<file path="config.mk">
export PLATFORM = ihp-sg13g2
export DESIGN_NAME = pipe_hazard_ctrl_flat
export DESIGN_NICKNAME = d
export VERILOG_FILES = /design/src/rtl/pipe_hazard_ctrl_if.sv /design/src/rtl/pipe_hazard_ctrl.sv /design/src/flat_wrapper.sv
export SDC_FILE = /design/constraint.sdc
export NUM_CORES = 1
export LEC_CHECK = 0
export BUFFER_PORTS_ARGS = -buffer_cell sg13g2_buf_4
export CAP_MARGIN = 0
export CORE_UTILIZATION = 35
export DETAILED_ROUTE_END_ITERATION = 8
export GPL_ROUTABILITY_DRIVEN = 0
export GPL_TIMING_DRIVEN = 0
export PLACE_DENSITY = 0.58
export REMOVE_ABC_BUFFERS = 1
export SLEW_MARGIN = 0
export SYNTH_ARGS = -nofsm -noshare
export SYNTH_HDL_FRONTEND = slang
export SYNTH_SLANG_ARGS = --single-unit
</file>
<file path="constraint.sdc">
create_clock -name clk -period 2.3 [get_ports clk]
set_input_delay 0.23 -clock clk [delete_from_list [all_inputs] [get_ports clk]]
set_output_delay 0.23 -clock clk [all_outputs]
set_load 0.01 [all_outputs]
</file>
<file path="src/rtl/pipe_hazard_ctrl_if.sv">
// Pipeline hazard bundle: ID/EX/MEM hazard observations from the datapath
// and the per-register stall/bubble controls plus PC hold back to it.
interface pipe_hazard_ctrl_if;
  logic [4:0] i_ID_rs;
  logic [4:0] i_ID_rt;
  logic       i_ID_uses_rs;
  logic       i_ID_uses_rt;
  logic       i_ID_jump;
  logic       i_EX_Mem2Reg;
  logic       i_EX_RegWrite;
  logic [4:0] i_EX_RegAddrW;
  logic       i_EX_branch_taken;
  logic       i_MEM_req;
  logic       i_MEM_ready;

  logic       o_pc_stall;
  logic       o_IFID_stall;
  logic       o_IFID_bubble;
  logic       o_IDEX_stall;
  logic       o_IDEX_bubble;
  logic       o_EXMEM_stall;
  logic       o_EXMEM_bubble;
  logic       o_MEMWB_stall;
  logic       o_MEMWB_bubble;

  // Datapath side: reports hazards, obeys stall/bubble controls
  modport master (
    output i_ID_rs, i_ID_rt, i_ID_uses_rs, i_ID_uses_rt, i_ID_jump,
    output i_EX_Mem2Reg, i_EX_RegWrite, i_EX_RegAddrW, i_EX_branch_taken,
    output i_MEM_req, i_MEM_ready,
    input  o_pc_stall, o_IFID_stall, o_IFID_bubble, o_IDEX_stall, o_IDEX_bubble,
    input  o_EXMEM_stall, o_EXMEM_bubble, o_MEMWB_stall, o_MEMWB_bubble
  );

  // Hazard controller side
  modport slave (
    input  i_ID_rs, i_ID_rt, i_ID_uses_rs, i_ID_uses_rt, i_ID_jump,
    input  i_EX_Mem2Reg, i_EX_RegWrite, i_EX_RegAddrW, i_EX_branch_taken,
    input  i_MEM_req, i_MEM_ready,
    output o_pc_stall, o_IFID_stall, o_IFID_bubble, o_IDEX_stall, o_IDEX_bubble,
    output o_EXMEM_stall, o_EXMEM_bubble, o_MEMWB_stall, o_MEMWB_bubble
  );
endinterface

</file>
<file path="src/rtl/pipe_hazard_ctrl.sv">
// Central stall/bubble sequencer for the 5-stage pipeline: load-use stalls,
// taken-branch/jump flushes, data-memory wait freezes with timeout halt,
// and a saturating count of PC-hold cycles.
module pipe_hazard_ctrl #(
  parameter int unsigned MEM_TIMEOUT = 16,
  parameter int unsigned CNT_W       = 16
) (
  input  logic             clk,
  input  logic             rst,
  pipe_hazard_ctrl_if.slave hz,
  output logic             o_halted,
  output logic             o_mem_err,
  output logic [CNT_W-1:0] o_stall_cnt
);

  localparam int unsigned WC_W = $clog2(MEM_TIMEOUT + 1);

  typedef enum logic [1:0] {RUN, MEM_WAIT, HALT} state_e;

  state_e           state_q, state_d;
  logic [WC_W-1:0]  wait_cnt_q, wait_cnt_d;
  logic             mem_err_q, mem_err_d;
  logic [CNT_W-1:0] stall_cnt_q, stall_cnt_d;

  logic load_use;
  logic mem_freeze;
  logic do_freeze;
  logic do_flow;
  logic do_halt;

  // Controls in order: pc, IFID s/b, IDEX s/b, EXMEM s/b, MEMWB s/b
  logic [8:0] ctl;

  // Hazard detection terms from the current pipeline contents
  always_comb begin
    load_use = hz.i_EX_Mem2Reg & hz.i_EX_RegWrite & (hz.i_EX_RegAddrW != 5'd0) &
               ((hz.i_ID_uses_rs & (hz.i_ID_rs == hz.i_EX_RegAddrW)) |
                (hz.i_ID_uses_rt & (hz.i_ID_rt == hz.i_EX_RegAddrW)));
    mem_freeze = hz.i_MEM_req & ~hz.i_MEM_ready;
  end

  // Next-state, counters and combinational stall/bubble decode
  always_comb begin
    state_d     = state_q;
    wait_cnt_d  = wait_cnt_q;
    mem_err_d   = mem_err_q;
    stall_cnt_d = stall_cnt_q;
    do_freeze   = 1'b0;
    do_flow     = 1'b0;
    do_halt     = 1'b0;
    ctl         = '0;

    case (state_q)
      RUN: begin
        if (mem_freeze) begin
          do_freeze  = 1'b1;
          state_d    = MEM_WAIT;
          wait_cnt_d = WC_W'(1);
        end else begin
          do_flow = 1'b1;
        end
      end
      MEM_WAIT: begin
        // A dropped request counts as completion so the core cannot deadlock
        if (!mem_freeze) begin
          do_flow    = 1'b1;
          state_d    = RUN;
          wait_cnt_d = '0;
        end else begin
          do_freeze  = 1'b1;
          wait_cnt_d = wait_cnt_q + WC_W'(1);
          if (wait_cnt_q == WC_W'(MEM_TIMEOUT - 1)) begin
            state_d   = HALT;
            mem_err_d = 1'b1;
          end
        end
      end
      HALT: do_halt = 1'b1;
      default: state_d = RUN;
    endcase

    if (do_halt) begin
      ctl = 9'b110101010;
    end else if (do_freeze) begin
      ctl = 9'b110101001;
    end else if (do_flow) begin
      if (hz.i_EX_branch_taken) begin
        ctl = 9'b001010000;
      end else if (load_use) begin
        ctl = 9'b110010000;
      end else if (hz.i_ID_jump) begin
        ctl = 9'b001000000;
      end
    end

    if (rst) begin
      ctl = 9'b001010101;
    end

    if (ctl[8] && (state_q != HALT) && (stall_cnt_q != '1)) begin
      stall_cnt_d = stall_cnt_q + CNT_W'(1);
    end
  end

  // State and counter registers with synchronous reset
  always_ff @(posedge clk) begin
    if (rst) begin
      state_q     <= RUN;
      wait_cnt_q  <= '0;
      mem_err_q   <= 1'b0;
      stall_cnt_q <= '0;
    end else begin
      state_q     <= state_d;
      wait_cnt_q  <= wait_cnt_d;
      mem_err_q   <= mem_err_d;
      stall_cnt_q <= stall_cnt_d;
    end
  end

  assign hz.o_pc_stall     = ctl[8];
  assign hz.o_IFID_stall   = ctl[7];
  assign hz.o_IFID_bubble  = ctl[6];
  assign hz.o_IDEX_stall   = ctl[5];
  assign hz.o_IDEX_bubble  = ctl[4];
  assign hz.o_EXMEM_stall  = ctl[3];
  assign hz.o_EXMEM_bubble = ctl[2];
  assign hz.o_MEMWB_stall  = ctl[1];
  assign hz.o_MEMWB_bubble = ctl[0];

  assign o_halted    = (state_q == HALT);
  assign o_mem_err   = mem_err_q;
  assign o_stall_cnt = stall_cnt_q;

endmodule

</file>
<file path="src/flat_wrapper.sv">
// flat-port wrapper written by rule: the top's interface ports become plain ports
module pipe_hazard_ctrl_flat 
#(
  parameter int unsigned MEM_TIMEOUT = 16,
  parameter int unsigned CNT_W       = 16
)
  (clk, rst, o_halted, o_mem_err, o_stall_cnt, hz_i_ID_rs, hz_i_ID_rt, hz_i_ID_uses_rs, hz_i_ID_uses_rt, hz_i_ID_jump, hz_i_EX_Mem2Reg, hz_i_EX_RegWrite, hz_i_EX_RegAddrW, hz_i_EX_branch_taken, hz_i_MEM_req, hz_i_MEM_ready, hz_o_pc_stall, hz_o_IFID_stall, hz_o_IFID_bubble, hz_o_IDEX_stall, hz_o_IDEX_bubble, hz_o_EXMEM_stall, hz_o_EXMEM_bubble, hz_o_MEMWB_stall, hz_o_MEMWB_bubble);
  pipe_hazard_ctrl_if hz_i ();
  input  logic clk;
  input  logic rst;
  output logic o_halted;
  output logic o_mem_err;
  output logic [CNT_W-1:0] o_stall_cnt;
  input wire logic [$bits(hz_i.i_ID_rs)-1:0] hz_i_ID_rs;
  input wire logic [$bits(hz_i.i_ID_rt)-1:0] hz_i_ID_rt;
  input wire logic [$bits(hz_i.i_ID_uses_rs)-1:0] hz_i_ID_uses_rs;
  input wire logic [$bits(hz_i.i_ID_uses_rt)-1:0] hz_i_ID_uses_rt;
  input wire logic [$bits(hz_i.i_ID_jump)-1:0] hz_i_ID_jump;
  input wire logic [$bits(hz_i.i_EX_Mem2Reg)-1:0] hz_i_EX_Mem2Reg;
  input wire logic [$bits(hz_i.i_EX_RegWrite)-1:0] hz_i_EX_RegWrite;
  input wire logic [$bits(hz_i.i_EX_RegAddrW)-1:0] hz_i_EX_RegAddrW;
  input wire logic [$bits(hz_i.i_EX_branch_taken)-1:0] hz_i_EX_branch_taken;
  input wire logic [$bits(hz_i.i_MEM_req)-1:0] hz_i_MEM_req;
  input wire logic [$bits(hz_i.i_MEM_ready)-1:0] hz_i_MEM_ready;
  output wire logic [$bits(hz_i.o_pc_stall)-1:0] hz_o_pc_stall;
  output wire logic [$bits(hz_i.o_IFID_stall)-1:0] hz_o_IFID_stall;
  output wire logic [$bits(hz_i.o_IFID_bubble)-1:0] hz_o_IFID_bubble;
  output wire logic [$bits(hz_i.o_IDEX_stall)-1:0] hz_o_IDEX_stall;
  output wire logic [$bits(hz_i.o_IDEX_bubble)-1:0] hz_o_IDEX_bubble;
  output wire logic [$bits(hz_i.o_EXMEM_stall)-1:0] hz_o_EXMEM_stall;
  output wire logic [$bits(hz_i.o_EXMEM_bubble)-1:0] hz_o_EXMEM_bubble;
  output wire logic [$bits(hz_i.o_MEMWB_stall)-1:0] hz_o_MEMWB_stall;
  output wire logic [$bits(hz_i.o_MEMWB_bubble)-1:0] hz_o_MEMWB_bubble;
  assign hz_i.i_ID_rs = hz_i_ID_rs;
  assign hz_i.i_ID_rt = hz_i_ID_rt;
  assign hz_i.i_ID_uses_rs = hz_i_ID_uses_rs;
  assign hz_i.i_ID_uses_rt = hz_i_ID_uses_rt;
  assign hz_i.i_ID_jump = hz_i_ID_jump;
  assign hz_i.i_EX_Mem2Reg = hz_i_EX_Mem2Reg;
  assign hz_i.i_EX_RegWrite = hz_i_EX_RegWrite;
  assign hz_i.i_EX_RegAddrW = hz_i_EX_RegAddrW;
  assign hz_i.i_EX_branch_taken = hz_i_EX_branch_taken;
  assign hz_i.i_MEM_req = hz_i_MEM_req;
  assign hz_i.i_MEM_ready = hz_i_MEM_ready;
  assign hz_o_pc_stall = hz_i.o_pc_stall;
  assign hz_o_IFID_stall = hz_i.o_IFID_stall;
  assign hz_o_IFID_bubble = hz_i.o_IFID_bubble;
  assign hz_o_IDEX_stall = hz_i.o_IDEX_stall;
  assign hz_o_IDEX_bubble = hz_i.o_IDEX_bubble;
  assign hz_o_EXMEM_stall = hz_i.o_EXMEM_stall;
  assign hz_o_EXMEM_bubble = hz_i.o_EXMEM_bubble;
  assign hz_o_MEMWB_stall = hz_i.o_MEMWB_stall;
  assign hz_o_MEMWB_bubble = hz_i.o_MEMWB_bubble;
  pipe_hazard_ctrl #(.MEM_TIMEOUT(MEM_TIMEOUT), .CNT_W(CNT_W)) u_core (.clk(clk), .rst(rst), .hz(hz_i), .o_halted(o_halted), .o_mem_err(o_mem_err), .o_stall_cnt(o_stall_cnt));
endmodule
</file>
==> results of run 1 <==
-- cells by family (layout without fill, tap and decap cells) --
logic type	Yosys count	in the layout	synth area share, %
AO/OA/AOI/OAI	33	33	12.0
XOR/XNOR	11	11	5.54
buffers and inverters	26	83	6.93
flip-flops	24	24	40.8
multiplexers	7	7	4.41
other	1	24	0.252
AND/OR/NAND/NOR	92	92	30.0
-- where the power goes --
group / total (mW) / internal, mW / switching, mW
clock network: 0.171 / 0.0803 / 0.0902
registers: 0.571 / 0.567 / 0.00342
logic: 0.0848 / 0.0447 / 0.0401
-- flip-flops by register name, summed over array words and instances, names as in the netlist --
signal              flops
u_core.o_mem_err        1
u_core.o_stall_cnt     16
u_core.state_q          2
u_core.wait_cnt_q       5
-- layer usage --
metal   track usage, %  share of wire (%)  wire length [µm]
Metal2            13.6                 55              3270
Metal5               0                  0                 0
Metal3            8.30                 44              2600
Metal4               0               0.71                42
-- tightest hold or removal path: stages (launching register included) --
cell and delay (ns):
dfrbpq_1 0.18, a21oi_1 0.04, nor2_1 0.03
-- stage by stage --
stage / power, mW / hold slack [ns] / std cells
2_1_floorplan: 0.612 / 0.283 / 207
3_3_place_gp: 0.659 / 0.282 / 258
3_5_place_dp: 0.664 / 0.280 / 269
4_1_cts: 0.837 / 0.278 / 274
5_1_grt: 0.859 / 0.298 / 274
6_report: 0.826 / 0.289 / 274
-- area by class of cell --
| type | instances | area [µm²] | share of cell area [%] |
|---|---|---|---|
| Tie cell | 24 | 174 | 4.55 |
| Multi-Input combinational cell | 143 | 1500 | 39.1 |
| Clock buffer | 5 | 72.6 | 1.90 |
| Inverter | 16 | 87.1 | 2.27 |
| Timing Repair Buffer | 62 | 820 | 21.4 |
| Sequential cell | 24 | 1180 | 30.7 |
-- worst max path at each step --
stage | startpoint | end | slack (ns) | cells after the start
2_1_floorplan | hz_i_EX_RegAddrW[0] | u_core.o_stall_cnt[11] | 0.74 | 6
3_3_place_gp | hz_i_EX_RegAddrW[0] | u_core.o_stall_cnt[10] | 0.29 | 7
3_5_place_dp | hz_i_EX_RegAddrW[0] | u_core.o_stall_cnt[10] | 0.60 | 9
4_1_cts | u_core.state_q[1] | hz_o_IFID_stall | 0.75 | 7
5_1_grt | u_core.state_q[1] | hz_o_IFID_stall | 0.66 | 7
6_report | u_core.state_q[1] | hz_o_IFID_stall | 0.79 | 7
-- layout by cell type (no fill, tap or decap) --
| master | count |
|---|---|
| o21ai_1 | 9 |
| xnor2_1 | 3 |
| nor2_1 | 22 |
| nor4_2 | 2 |
| nor4_1 | 4 |
| a221oi_1 | 1 |
| nand2b_1 | 6 |
| and2_1 | 8 |
| nand3b_1 | 1 |
| mux2_1 | 7 |
| nor3_1 | 7 |
| nor2b_1 | 7 |
| inv_1 | 16 |
| tiehi | 24 |
| a21oi_1 | 9 |
| dfrbpq_1 | 24 |
| or2_1 | 1 |
| nor2_2 | 1 |
| and4_1 | 4 |
| nand3_1 | 17 |
| nand4_1 | 9 |
| nand2_1 | 3 |
| buf_4 | 56 |
| a22oi_1 | 5 |
| xor2_1 | 8 |
| a21o_1 | 9 |
| buf_1 | 11 |
==> results.cfg, run 1 <==
[run_status]
status = complete, no violations

[floorplanning]
start_util_pct = 36.7
die_h_um = 126
die_w_um = 126
die_area_mm2 = 0.0158
n_tap_cell = 0
num_rows = 23
core_mm2 = 0.00785
ios = 52

[global_route]
overflow = 0
antenna_found_initial = 0
grt_pass1_vias = 1522
track_usage_pct = 5.30
grt_max_degree = 9
grt_pass1_wl_um = 9430

[sta]
grt_setup_unrepaired = false
relSlewSlack_pct = 90.7
finalSetupViolCount = 0
fin_crit_ns = 1.51
drv_fanout = 0
finalHoldViolCount = 0
clock_skew_ns = 0.00311
fin_tns_setup_ns = 0
setup_ws_ns = 0.791
fin_crit_sh_pct = 65.6
max_freq_mhz = 663
max_slew.worst_pin.slew_ns = 0.233
drv_slew = 0

[worst_hold_path]
holdCritPathClass = flip-flop to flip-flop
hold_end = u_core.o_mem_err
hold_path_startpoint = u_core.o_mem_err
whs_path_depth = 2

[worst_setup_path]
crit_type = flip-flop to output port
path_max_fanout = 8
regToRegEndpoint = u_core.o_stall_cnt[7]
cp_common_cell = buf_1
path_cells = buf_1 -> buf_1 -> nor2_1 -> inv_1 -> a21oi_1 -> nand2b_1 -> buf_4
r2r_cells = 7
endpoint_kind = output port
arrival_ns = 1.28
start_kind = flip-flop
crit_family = buffers and inverters
crit_buf_inv = 4
worst_path_largest_cell_delay_ns = 0.18
critPathSlowestCell = buf_1
r2r_start = u_core.state_q[1]
required_ns = 2.07
r2r_slack_ns = 0.85

[synth]
synth_area_mm2 = 0.00288
ys_types = 28
synth_top_cell_by_area = dfrbpq_1
synth.top_cells.by_area = dfrbpq_1 41%, nor2_1 5.5%, nand3_1 5.4%
ys_ff_latch = 24
synth_top_area_share_pct = 40.8
avgSynthCellArea_um2 = 14.9
yosysWarnings = 1
synth-main-ff-cell = dfrbpq_1
synth_common_cells = 24 x dfrbpq_1, 22 x nor2_1, 17 x nand3_1
syn_inst = 194
synth.yosys.seq_area_share_pct = 40.8
synth_most_common_cell = dfrbpq_1

[cts]
clk_path_buf_depth = 2
clk_latency_ns = 0.19
cts_setup_buffers = 0
cts_sinks = 24
cts_resized = 0
cts.root.buffer_cell = buf_4
cts_buffers = 5
cts_tree = built
ctsHoldBuffers = 0
htreeDepth = 2
clk_pin_slew_worst_paths_ns = 0.05

[route]
num_vias = 1472
drt-initial-drc-count = 62
wl_per_cell_um = 21.6
vias_per_cell = 5.37
postRouteAntennaNets = 0
totalWireLength_um = 5910
drcViolationCount = 0
first_pass_iters = 4

[place]
dp_worst_setup_slack_ns = 0.599
placedInstanceArea_mm2 = 0.00376
hpwlAfterDp_um = 4870
portBuffers = 51

[layout]
fin_area_mm2 = 0.00383
drive_above_1_share_pct = 21.5
fin_util_pct = 48.8
n_antenna_cell = 0
syn2layout_area_growth_pct = 32.9
fill_cells = 496
fin_nets = 301

[power]
ir_worst_vdd_v = 0.00222
p_leak_nw = 268
power_density_mw_per_mm2 = 216

[run]
maxCapViolations = 0
No activity file was read; power rests on OpenSTA's default activity.
==> inputs of run 2 (changes only) <==
==> constraint.sdc (replaced) <==
create_clock -name clk -period 1.4 [get_ports clk]
set_input_delay 0.14 -clock clk [delete_from_list [all_inputs] [get_ports clk]]
set_output_delay 0.14 -clock clk [all_outputs]
set_load 0.01 [all_outputs]
==> run 2 against run 1 <==
  * Sequential cell count did not move
  * Clock-buffer cell count did not move
  * Clock skew barely moved
  * Sequential share of layout area fell by 0.57 points
  * Clock power rose by 64%
==> results.cfg, run 2 (synthesis gave the netlist of run 1 again) <==
[power]
ir_worst_vdd_v = 0.00542
power_density_mw_per_mm2 = 349
p_leak_nw = 264

[route]
first_pass_iters = 4
drcViolationCount = 0
drt-initial-drc-count = 60
wl_per_cell_um = 21.4
postRouteAntennaNets = 0
num_vias = 1502
vias_per_cell = 5.38
totalWireLength_um = 5970

[cts]
cts.root.buffer_cell = buf_4
htreeDepth = 2
cts_buffers = 5
clk_path_buf_depth = 2
cts_tree = built
cts_sinks = 24
ctsHoldBuffers = 0
clk_latency_ns = 0.19
clk_pin_slew_worst_paths_ns = 0.05

[worst_setup_path]
required_ns = 1.48
crit_start = hz_i_EX_RegAddrW[0]
endpoint_kind = flip-flop
crit_type = input port to flip-flop
path_max_fanout = 8
r2r_start = u_core.o_stall_cnt[2]
arrival_ns = 1.37
start_kind = input port

[sta]
hold_ws_ns = 0.208
relSlewSlack_pct = 90.3
drv_slew = 0
max_freq_mhz = 774
max_slew.worst_pin.slew_ns = 0.244
fin_crit_ns = 1.29
fin_crit_sh_pct = 92.2
finalHoldViolCount = 0
finalSetupViolCount = 0
drv_fanout = 0
clock_skew_ns = 0.00300
grt_setup_unrepaired = false

[place]
hpwlAfterDp_um = 4870
portBuffers = 51
placedInstanceArea_mm2 = 0.00376

[floorplanning]
ios = 52
core_mm2 = 0.00785
n_tap_cell = 0
die_area_mm2 = 0.0158
die_h_um = 126
start_util_pct = 36.7
die_w_um = 126
num_rows = 23

[layout]
syn2layout_area_growth_pct = 35.6
drive_above_1_share_pct = 25.1
largest_reg_flops = 16
fin_nets = 306
final_common_cell = buf_4
n_antenna_cell = 0
fin_area_mm2 = 0.00391
final_cell_mix = 57 x buf_4, 24 x tiehi, 23 x dfrbpq_1

[global_route]
antenna_found_initial = 0
grt_pass1_wl_um = 9450
track_usage_pct = 5.31
grt_max_degree = 9
overflow = 0
grt_pass1_vias = 1535

[worst_hold_path]
holdCritPathClass = input port to flip-flop
hold_path_startpoint = hz_i_MEM_req

[run]
maxCapViolations = 0

[run_status]
status = complete, no violations
run 2: layer usage:
layer   wire, µm  up-vias  GRT usage (%)
Metal5         2        -              0
Metal4        28        2              0
Metal3      2620       12           8.34
Metal2      3320      647           13.5
Metal1         -      841              -
run 2: timing repair:
action                                  in CTS  in global routing
setup buffers                                5                  0
pin swaps                                    2                  1
endpoints found under the setup margin       6                  8
endpoints found under the hold margin        0                  0
resized for setup                            2                  8
run 2: critical path, stage by stage:
cell     delay, ns
buf_4         0.07
xor2_1        0.11
nor4_2        0.17
a22oi_1       0.14
o21ai_1       0.14
buf_2         0.15
buf_2         0.15
nand4_1       0.15
mux2_1        0.16
run 2: path summary, 6_finish.rpt:
check	endpoint	slack, ns	depth (start not counted)
max	u_core.o_stall_cnt[10]	0.11	9
min	u_core.state_q[0]	0.21	3
max reg2reg	u_core.o_stall_cnt[13]	0.13	6
min reg2reg	u_core.o_mem_err	0.29	2
run 2: power by group:
part | switching (mW) | total (mW) | internal [mW]
clock network | 0.148 | 0.280 | 0.132
registers | 0.00560 | 0.938 | 0.933
logic | 0.0671 | 0.143 | 0.0763
total | 0.221 | 1.36 | 1.14
run 2: through the flow:
stage	util [%]	power [mW]	instances	setup slack (ns)	TNS (ns)
2_1_floorplan	-	1.00	207	-0.0670	-0.268
3_3_place_gp	46.9	1.08	258	-0.520	-5.59
3_5_place_dp	47.9	1.09	269	-0.211	-1.12
4_1_cts	49.4	1.38	279	0.000884	0
5_1_grt	49.8	1.42	279	0.00484	0
6_report	49.8	1.36	279	0.109	0
run 2: layout make-up:
type	count	area, µm²
multi-input combinational	143	1520
tie	24	174
inverter	16	87.1
timing repair buffer	67	873
clock buffer	5	72.6
fill	490	3940
sequential	24	1180
